### src/rtl/clk_div_ctrl.sv
// clk_div_ctrl: run-time programmable clock divider with clean start/stop
// sequencing and ratio changes that only land on period boundaries.
module clk_div_ctrl #(
  parameter int CNT_W       = 8,
  parameter int DEFAULT_DIV = 6
) (
  input  logic             clkin,
  input  logic             rst,
  input  logic             en,
  input  logic [CNT_W-1:0] div_in,
  input  logic             div_valid,
  output logic             div_ready,
  output logic             clkout,
  output logic             tick,
  output logic [CNT_W-1:0] div_active,
  output logic             busy,
  output logic             err
);

  typedef enum logic [1:0] {S_IDLE, S_RUN, S_DRAIN} state_e;

  localparam logic [CNT_W-1:0] DEF_DIV = CNT_W'(DEFAULT_DIV);
  localparam logic [CNT_W-1:0] MIN_DIV = CNT_W'(2);

  state_e           state_q, state_d;
  logic [CNT_W-1:0] cnt_q, cnt_d;
  logic [CNT_W-1:0] div_q, div_d;
  logic [CNT_W-1:0] pend_q, pend_d;
  logic             pend_vld_q, pend_vld_d;
  logic             clk_q, clk_d;
  logic             tick_q, tick_d;
  logic             err_q, err_d;

  logic accept, legal, wrap;

  // High phase length (N+1)>>1, computed one bit wider so N=2^CNT_W-1 cannot overflow.
  function automatic logic [CNT_W:0] high_len(input logic [CNT_W-1:0] n);
    return ({1'b0, n} + 1'b1) >> 1;
  endfunction

  // A ratio is only taken while nothing is pending; sub-2 ratios are flagged and dropped.
  assign accept = div_valid && !pend_vld_q;
  assign legal  = accept && (div_in >= MIN_DIV);
  assign wrap   = (cnt_q == div_q - 1'b1);

  // Next-state: sequencing, counter, ratio application and registered outputs.
  always_comb begin
    state_d    = state_q;
    cnt_d      = '0;
    div_d      = div_q;
    pend_d     = pend_q;
    pend_vld_d = pend_vld_q;
    clk_d      = 1'b0;
    tick_d     = 1'b0;
    err_d      = accept && !legal;

    case (state_q)
      S_IDLE: begin
        // Idle sits on a boundary, so any ratio can land immediately and the
        // first period after en already uses it.
        if (pend_vld_q) begin
          div_d      = pend_q;
          pend_vld_d = 1'b0;
        end
        if (legal) div_d = div_in;
        if (en) state_d = S_RUN;
      end
      default: begin
        if (wrap) begin
          cnt_d = '0;
          if (pend_vld_q) begin
            div_d      = pend_q;
            pend_vld_d = 1'b0;
          end
          state_d = en ? S_RUN : S_IDLE;
        end else begin
          cnt_d   = cnt_q + 1'b1;
          state_d = en ? S_RUN : S_DRAIN;
        end
        // Captured after the wrap decision so a same-cycle offer waits one period.
        if (legal) begin
          pend_d     = div_in;
          pend_vld_d = 1'b1;
        end
      end
    endcase

    // clkout/tick are derived from the next count and ratio so they stay aligned with cnt.
    if (state_d != S_IDLE) begin
      clk_d  = ({1'b0, cnt_d} < high_len(div_d));
      tick_d = (cnt_d == '0);
    end
  end

  // State register with synchronous reset that overrides everything.
  always_ff @(posedge clkin) begin
    if (rst) begin
      state_q    <= S_IDLE;
      cnt_q      <= '0;
      div_q      <= DEF_DIV;
      pend_q     <= '0;
      pend_vld_q <= 1'b0;
      clk_q      <= 1'b0;
      tick_q     <= 1'b0;
      err_q      <= 1'b0;
    end else begin
      state_q    <= state_d;
      cnt_q      <= cnt_d;
      div_q      <= div_d;
      pend_q     <= pend_d;
      pend_vld_q <= pend_vld_d;
      clk_q      <= clk_d;
      tick_q     <= tick_d;
      err_q      <= err_d;
    end
  end

  assign div_ready  = !pend_vld_q;
  assign clkout     = clk_q;
  assign tick       = tick_q;
  assign div_active = div_q;
  assign busy       = (state_q != S_IDLE);
  assign err        = err_q;

endmodule

### config.mk
export PLATFORM = asap7
export DESIGN_NAME = clk_div_ctrl
export DESIGN_NICKNAME = d
export VERILOG_FILES = /design/src/rtl/clk_div_ctrl.sv
export SDC_FILE = /design/constraint.sdc
export NUM_CORES = 1
export LEC_CHECK = 0
export BUFFER_PORTS_ARGS = -buffer_cell BUFx4_ASAP7_75t_R
export CORE_MARGIN = 3
export CORE_UTILIZATION = 34
export CORNER = BC
export DETAILED_ROUTE_END_ITERATION = 7
export HOLD_SLACK_MARGIN = 5.0
export SLEW_MARGIN = 40
export SYNTH_ARGS = -nofsm -noshare
export SYNTH_HDL_FRONTEND = slang
export SYNTH_SLANG_ARGS = --single-unit
### constraint.sdc
# times in ps, capacitances in fF
create_clock -name clkin -period 660 [get_ports clkin]
set_input_delay 66 -clock clkin [delete_from_list [all_inputs] [get_ports clkin]]
set_output_delay 66 -clock clkin [all_outputs]
set_load 0.5 [all_outputs]
==> results.yml, run 1 <==
status:
  status: "finished clean"
power_and_ir_drop:
  power_frac_seq: 0.393
  p_int_w: 0.000140
  comb_power_share: 0.362
  clock_power_share: 0.245
  switching_share: 0.324
  p_leak_nw: 24.5
  ir_drop_mv: 1.11
  p_switching_w: 0.0000670
  p_per_area_nw_per_um2: 5430
  power_w: 0.000207
route:
  ant_nets: 0
  drt-pass1-iter-count: 4
  drt-total-wl_um: 735
  drc_errors: 0
  via_count: 2501
  viasPerCell: 6.81
  drt_iter0_drc: 98
  post_drt_wl_per_cell_um: 2.00
grt:
  overflow: 0
  grt_max_degree: 25
  track_usage: 0.0337
  grt_pass1_wl_um: 1150
  grt_pass1_vias: 2266
clocking:
  cts_hold_buffers: 0
  cts_buffer_depth: 2
  path_clk_slew_ps: 22
  ctsResizeCount: 0
  numCtsBuffers: 5
  clk-insertion-delay-late_ps: 38
  cts_tree: "done"
  cts-root-buf: "BUFx2"
  htreeDepth: 2
  cts_setup_buffers: 0
  cts.sink_count: 30
floorplan:
  fp.dieH_um: 16.1
  pin_count: 25
  die-area_um2: 260
  initial_utilization: 0.356
  core_um2: 97.6
  num_rows: 36
  die_w_um: 16.1
sta:
  finalMaxSlewViolations: 0
  setup-tns-final_ps: 0
  finalClockSkew_ps: 3.25
  final.min_clock_period_ps: 375
  timing.final.hold_violations: 0
  worstMarginPinSlew_ps: 131
  max_clock_freq_mhz: 2660
  maxSlewHeadroom: 0.591
  rsz0062_at_grt: "false"
  min_period_over_period: 0.569
  setup-violations-final: 0
worst_hold_path:
  hp-class: "in -> reg"
synth:
  yosysSeqAreaShare: 0.252
  syn_inst: 283
  yosys_most_used_dff: "DFFHQNx1"
  avgSynthCellArea_um2: 0.123
  ys_types: 37
  ys_seq_elements: 30
  ys_warn_count: 1
  synth_fp_nets: 295
  syn_area_um2: 34.8
  async_flop_share: 0
worst_setup_path:
  startpoint_type: "register"
  worstPathArrival_ps: 406
  cp-end-kind: "register"
  path_class: "reg -> reg"
  rrSetupSlack_ps: 285
  crit_fanout: 10
  worstPathRequired_ps: 691
final_layout:
  final_cell_mix: "30 x DFFHQNx1, 25 x INVx1, 24 x BUFx4, 23 x NAND2x1, 23 x AND3x1"
  antenna_cells: 0
  fin_nets: 306
  drive_gt1_frac: 0.417
  final_common_cell: "DFFHQNx1"
  syn_to_final_growth_pct: 9.69
  fillers: 499
  final_util: 0.391
job:
  cap_violations: 0
placed_design:
  io_buffers: 24
  gp_congestion: 0.573
  dp_hpwl_um: 576
## synthesized netlist by cell type (2+ instances only)
cell type | number | share of area
NAND2x1 | 23 | 0.058
XOR2x2 | 6 | 0.028
DFFHQNx1 | 30 | 0.25
OA22x2 | 5 | 0.021
AO211x2 | 2 | 0.013
BUFx3 | 2 | 0.0050
AO21x1 | 14 | 0.035
AND2x2 | 17 | 0.043
NOR2x1 | 14 | 0.035
OR5x1 | 5 | 0.017
BUFx2 | 11 | 0.023
AND3x1 | 23 | 0.058
AOI211x1 | 3 | 0.015
OR4x1 | 4 | 0.012
XNOR2x2 | 15 | 0.069
AOI21x1 | 2 | 0.0067
INVx1 | 25 | 0.031
AND4x1 | 4 | 0.012
OAI21x1 | 4 | 0.013
OR3x1 | 13 | 0.033
OA21x2 | 10 | 0.029
BUFx6f | 6 | 0.025
OA211x2 | 20 | 0.067
OR2x2 | 10 | 0.025
NOR3x1 | 3 | 0.014
## cell families (layout without fill, tap and decap cells)
family,Yosys count,count (layout),share of synthesized area
AND/OR/NAND/NOR,120,120,0.326
buffers and inverters,45,57,0.0881
XOR/XNOR,23,23,0.107
AO/OA/AOI/OAI,65,65,0.227
flip-flops,30,30,0.252
## routing by layer
metal,vias up,routed length (um),track usage
M7,-,0,0
M6,0,0,0
M5,0,16,0.00801
M4,18,76,0.0174
M3,123,343,0.0629
M2,1359,299,0.0754
M1,1001,-,-
## power groups by stage
stage / Combinational [W] / Sequential, W / Clock (W)
finish: 0.0000749 / 0.0000814 / 0.0000507
global route: 0.0000785 / 0.0000819 / 0.0000533
CTS: 0.0000752 / 0.0000815 / 0.0000513
detailed placement: 0.0000749 / 0.0000841 / 0
global placement: 0.0000750 / 0.0000841 / 0
floorplan: 0.0000719 / 0.0000796 / 0
## final timing paths
path                               startpoint  depth (start not counted)          to
worst max register to register  div_active[0]                         12      clkout
worst min-delay path                       en                          2  state_q[1]
worst min register to register      pend_q[7]                          2   pend_q[7]
worst max-delay path            div_active[0]                         12      clkout
## sequential cells by signal, indices dropped and copies added, names as in the netlist
| signal | cells |
|---|---|
| pend_q | 8 |
| pend_vld_q | 1 |
| state_q | 2 |
| tick | 1 |
| cnt_q | 8 |
| clkout | 1 |
| div_active | 8 |
| err | 1 |
## worst max-delay path, cell delays in order (launching register included)
cell and delay [ps]:
DFFHQNx1 67, AND5x2 38, AND3x1 26, XNOR2x2 31, OR5x1 31, OA211x2 37, AND4x2 25, XNOR2x1 19
AO221x1 23, OR2x2 16, AO21x2 20, AOI221x1 12, AO211x2 19
## final cells by class
type | instances | area, um2 | area share
Tap cell | 72 | 2.10 | 0.0550
Sequential cell | 30 | 8.75 | 0.229
Inverter | 25 | 1.09 | 0.0287
Multi-Input combinational cell | 208 | 23.0 | 0.602
Clock buffer | 8 | 0.787 | 0.0206
Timing Repair Buffer | 24 | 2.45 | 0.0642
## stage by stage
step | instances | area [um2] | hold slack (ps) | setup WS (ps)
finish | 367 | 38.1 | 39.4 | 285
global placement | 359 | 37.4 | 56.8 | 285
CTS | 367 | 38.1 | 38.1 | 286
floorplan | 283 | 34.8 | 54.7 | 304
detailed placement | 359 | 37.4 | 56.4 | 283
global route | 367 | 38.1 | 37.1 | 272
No activity file was read; power rests on OpenSTA's default activity.
==> run 2: changes to the inputs <==
Clock period 660 ps to 328 ps, I/O delays scaled along.
==> run 2 against run 1 <==
Compared with the run above:
- the flow now finishes with violations (setup timing)
- sequential share of layout area down 2.5 points
- critical path depth up 1
- largest cell class unchanged
- global-route usage up 0.12 points
- register-to-register slack worse by 290 ps
- design area up 12%
- total power up 120%
- highest routed layer unchanged
- final cell count up 13%
- non-clock buffer count up 48
- clock skew up 0.40 ps
==> results.yml, run 2 (synthesized netlist as in run 1, its figures left out) <==
route:
  m2Wirelength_um: 318
  drt-total-wl_um: 756
  ant_nets: 0
  routed-wl-m3_um: 339
  viasPerCell: 6.36
  via_count: 2639
  drt_iter0_drc: 61
  drt-pass1-iter-count: 2
  m4WireLength_um: 80
  post_drt_wl_per_cell_um: 1.82
  drc_errors: 0
sta:
  timing.final.hold_violations: 0
  worstMarginPinSlew_ps: 93.0
  final.min_clock_period_ps: 337
  setup_ws_ps: -8.59
  finalClockSkew_ps: 3.65
  setup-tns-final_ps: -8.59
  setup-violations-final: 1
  finalMaxSlewViolations: 0
  max_clock_freq_mhz: 2970
  rsz0062_at_grt: "true"
  min_period_over_period: 1.03
  hold_ws_ps: 6.65
  maxSlewHeadroom: 0.709
floorplan:
  initial_utilization: 0.356
  pin_count: 25
  core_um2: 97.6
  die-area_um2: 260
  fp.dieH_um: 16.1
  die_w_um: 16.1
  num_rows: 36
grt:
  grt_max_degree: 20
  track_usage: 0.0349
  grt_pass1_wl_um: 1200
  overflow: 0
  grt_pass1_vias: 2464
power_and_ir_drop:
  p_per_area_nw_per_um2: 10600
  p_switching_w: 0.000142
  clock_power_share: 0.225
  comb_power_share: 0.432
  p_leak_nw: 29.7
  ir_drop_mv: 3.08
  power_frac_seq: 0.343
  p_int_w: 0.000311
  switching_share: 0.313
final_layout:
  final_cell_mix: "42 x BUFx3, 30 x DFFHQNx1, 25 x INVx1, 24 x BUFx4, 23 x NAND2x1"
  final_common_cell: "BUFx3"
  drive_gt1_frac: 0.504
  final_util: 0.439
  syn_to_final_growth_pct: 23.1
  antenna_cells: 0
  design_area_um2: 42.8
  fin_nets: 354
worst_setup_path:
  startpoint_type: "register"
  cp-end-kind: "register"
  worstPathRequired_ps: 359
  crit_start: "div_active[3]"
  crit_fanout: 4
  worstReg2RegStart: "div_active[3]"
  worstPathArrival_ps: 367
  r2r_end: "clkout"
  endpoint: "clkout"
  worstRegToRegCells: 13
  rrSetupSlack_ps: -9
  path_class: "reg -> reg"
placed_design:
  dp_hpwl_um: 624
  gp_congestion: 0.540
  io_buffers: 24
  place_ws_ps: -13.0
  postPlaceCellArea_um2: 41.9
clocking:
  htreeDepth: 2
  numCtsBuffers: 5
  cts-root-buf: "BUFx2"
  path_clk_slew_ps: 22
  cts.sink_count: 30
  clk-insertion-delay-late_ps: 38
  cts_buffer_depth: 2
  cts_tree: "done"
worst_hold_path:
  hp-class: "in -> reg"
job:
  cap_violations: 0
status:
  violations: "setup timing"
  status: "finished, violations left"
==> run 2: cell types whose count changed in the layout (fill, tap and decap cells not counted) <==
cell	delta
BUFx6f	+6
BUFx3	+42
OR4x1	-1
AND3x1	-1
OR4x2	+1
AND3x4	+1
==> run 2: how the worst min path moves through the flow <==
stage,start,end,slack (ps),cells after the start
after floorplan,en,state_q[1],29,1
after global placement,en,state_q[1],48,2
after detailed placement,en,state_q[1],49,2
after CTS,en,state_q[1],5,2
after global routing,en,state_q[1],5,2
final,en,state_q[1],7,2
==> run 2: critical path, cell delays in order (launching register included) <==
cell and delay [ps]:
DFFHQNx1 48, BUFx6f 17, AND4x1 24, XNOR2x2 23
AND3x1 21, AND3x1 26, OA211x2 28, AND4x2 33
NAND2x1 15, NOR2x2 12, XNOR2x2 29, OR3x1 23
OAI21x1 7, AO211x2 20
==> run 2: power by group through the flow <==
stage	clock, W	sequential, W	combinational (W)
after floorplan	0	0.000160	0.000145
after global placement	0	0.000161	0.000195
after detailed placement	0	0.000161	0.000195
after CTS	0.000102	0.000155	0.000197
after global routing	0.000107	0.000156	0.000205
final	0.000102	0.000155	0.000195
==> run 2: repair_timing <==
item,CTS,global route
hold buffers,0,0
setup endpoints to repair,1,1
setup buffers,1,0
hold endpoints to repair,0,0
gates resized for setup,0,1
pin swaps,0,1
==> run 2: cell type report <==
cell class	count	area (um2)
clock buffer	8	0.787
fill	518	54.8
multi-input combinational	208	23.1
sequential	30	8.75
timing repair buffer	72	7.00
inverter	25	1.09
tap	72	2.10
==> run 2: layer usage <==
layer | GRT usage | vias to the layer above | share of wire
M3 | 0.0645 | 112 | 0.45
M4 | 0.0164 | 17 | 0.11
M7 | 0 | - | 0
M1 | - | 1096 | -
M6 | 0 | 0 | 0
M5 | 0.00816 | 0 | 0.022
M2 | 0.0806 | 1414 | 0.42
==> run 2: metrics by stage <==
step	std cells	power (W)
finish	415	0.000452
global route	415	0.000467
CTS	415	0.000454
detailed placement	406	0.000356
global placement	406	0.000356
floorplan	283	0.000306
==> run 3: changes to the inputs <==
Settings changed: PLACE_DENSITY_LB_ADDON from default to 0.08.
==> run 3 against run 2 <==
Compared with the run above:
- utilization rose by 0.70 points
- first-iteration DRC count fell by 30%
- wire length increased by 7.1%
- highest routed layer unchanged
- clock power rose by 16%
- global-route usage increased by 0.29 points
- maximum frequency rose by 0.81%
- worst setup slack improved by 2.7 ps
- the run still ends with setup timing unresolved
- clock skew down 0.11 ps
==> results.yml, run 3 (synthesized netlist as in run 1, its figures left out) <==
route:
  drt-total-wl_um: 810
  viasPerCell: 6.28
  ant_nets: 0
  post_drt_wl_per_cell_um: 1.92
  routed-wl-m3_um: 385
  drt-pass1-iter-count: 2
  drc_errors: 0
  top_layer: "M5"
  m4WireLength_um: 63
  via_count: 2650
  drt_iter0_drc: 43
  m2Wirelength_um: 338
placed_design:
  dp_hpwl_um: 656
  gp_congestion: 0.527
  place_inst: 404
  io_buffers: 24
  postPlaceCellArea_um2: 41.6
floorplan:
  core_um2: 97.6
  die-area_um2: 260
  pin_count: 25
  fp.dieH_um: 16.1
  die_w_um: 16.1
  num_rows: 36
  initial_utilization: 0.356
sta:
  finalMaxSlewViolations: 0
  min_period_over_period: 1.02
  final.min_clock_period_ps: 334
  finalClockSkew_ps: 3.54
  setup-violations-final: 1
  rsz0062_at_grt: "true"
  maxSlewHeadroom: 0.759
  worstMarginPinSlew_ps: 77.3
  timing.final.hold_violations: 0
  setup_ws_ps: -5.90
  hold_ws_ps: 11.2
  max_clock_freq_mhz: 2990
  setup-tns-final_ps: -5.90
worst_setup_path:
  slowest_stage: "DFFHQNx1"
  path_class: "reg -> reg"
  path_cells: "AND5x2, AND3x4, XNOR2x2, OR5x1, OA211x2, AND4x2, XNOR2x1, AO221x1, OR2x2, AO21x2, AOI221x1, AO211x2"
  crit_fanout: 5
  cp-end-kind: "register"
  startpoint_type: "register"
  worstPathRequired_ps: 360
  worstPathArrival_ps: 366
  slowest_delay_ps: 49
clocking:
  path_clk_slew_ps: 24
  numCtsBuffers: 5
  htreeDepth: 2
  cts_buffer_depth: 2
  cts_tree: "done"
  cts.sink_count: 30
  cts-root-buf: "BUFx2"
  clk-insertion-delay-late_ps: 38
grt:
  grt_pass1_vias: 2534
  grt_max_degree: 19
  overflow: 0
  grt_pass1_wl_um: 1290
  track_usage: 0.0378
final_layout:
  syn_to_final_growth_pct: 25.1
  final_common_cell: "BUFx3"
  antenna_cells: 0
  final_util: 0.446
  final_cell_mix: "49 x BUFx3, 30 x DFFHQNx1, 25 x INVx1, 24 x BUFx4, 23 x NAND2x1"
  drive_gt1_frac: 0.520
  fin_nets: 361
  final_cell_count_no_fill: 422
  design_area_um2: 43.5
status:
  status: "finished, violations left"
  violations: "setup timing"
power_and_ir_drop:
  p_leak_nw: 30.4
  ir_drop_mv: 3.09
  p_per_area_nw_per_um2: 10900
job:
  cap_violations: 0
worst_hold_path:
  hp-class: "in -> reg"
-- run 3: changes by cell type in the layout (fill, tap and decap cells not counted), sizes merged --
| cell | previous run | this run |
|---|---|---|
| INV | 25 | 26 |
| BUF | 80 | 86 |
-- run 3: stage by stage --
| stage | worst slack (ps) | power (W) |
|---|---|---|
| after floorplan | -22.3 | 0.000306 |
| after global placement | -17.9 | 0.000355 |
| after detailed placement | -17.5 | 0.000354 |
| after CTS | -9.02 | 0.000474 |
| after global routing | -13.9 | 0.000490 |
| final | -5.90 | 0.000474 |
-- run 3: path summary, 6_finish.rpt --
kind / slack [ps] / end / startpoint / cells after the start
max: -6 / clkout / div_active[3] / 12
min: 11 / pend_vld_q / rst / 2
max reg2reg: -6 / clkout / div_active[3] / 12
min reg2reg: 57 / pend_q[5] / pend_q[5] / 2
-- run 3: worst max-delay path, delay by kind of cell (launching register included) --
kind | cells | cell delay [ps]
AO/OA/AOI/OAI | 5 | 104
XOR/XNOR | 2 | 47
flip-flops | 1 | 49
AND/OR/NAND/NOR | 5 | 125
-- run 3: power breakdown --
group	switching (W)	leakage (nW)	internal, W
clock network	0.0000543	0.723	0.0000632
registers	0.00000604	4.82	0.000149
logic	0.0000876	24.8	0.000114
total	0.000148	30.4	0.000326
-- run 3: cell type report --
class,instances,area [um2]
Tap cell,72,2.10
Inverter,25,1.09
Fill cell,532,54.1
Timing Repair Buffer,79,7.54
Clock inverter,1,0.0729
Multi-Input combinational cell,208,23.1
Sequential cell,30,8.75
Clock buffer,7,0.831
-- run 3: what timing repair did --
item	4_1_cts	5_1_grt
gates resized for setup	2	1
endpoints found under the setup margin	1	1
hold buffers	1	0
hold endpoints to repair	1	0
pin swaps	11	11
setup buffers	6	3
-- run 3: per-layer routing --
| metal | track usage | vias to the layer above |
|---|---|---|
| M6 | 0 | 0 |
| M3 | 0.0741 | 102 |
| M7 | 0 | - |
| M2 | 0.0839 | 1423 |
| M5 | 0.00967 | 0 |
| M1 | - | 1108 |
| M4 | 0.0152 | 17 |
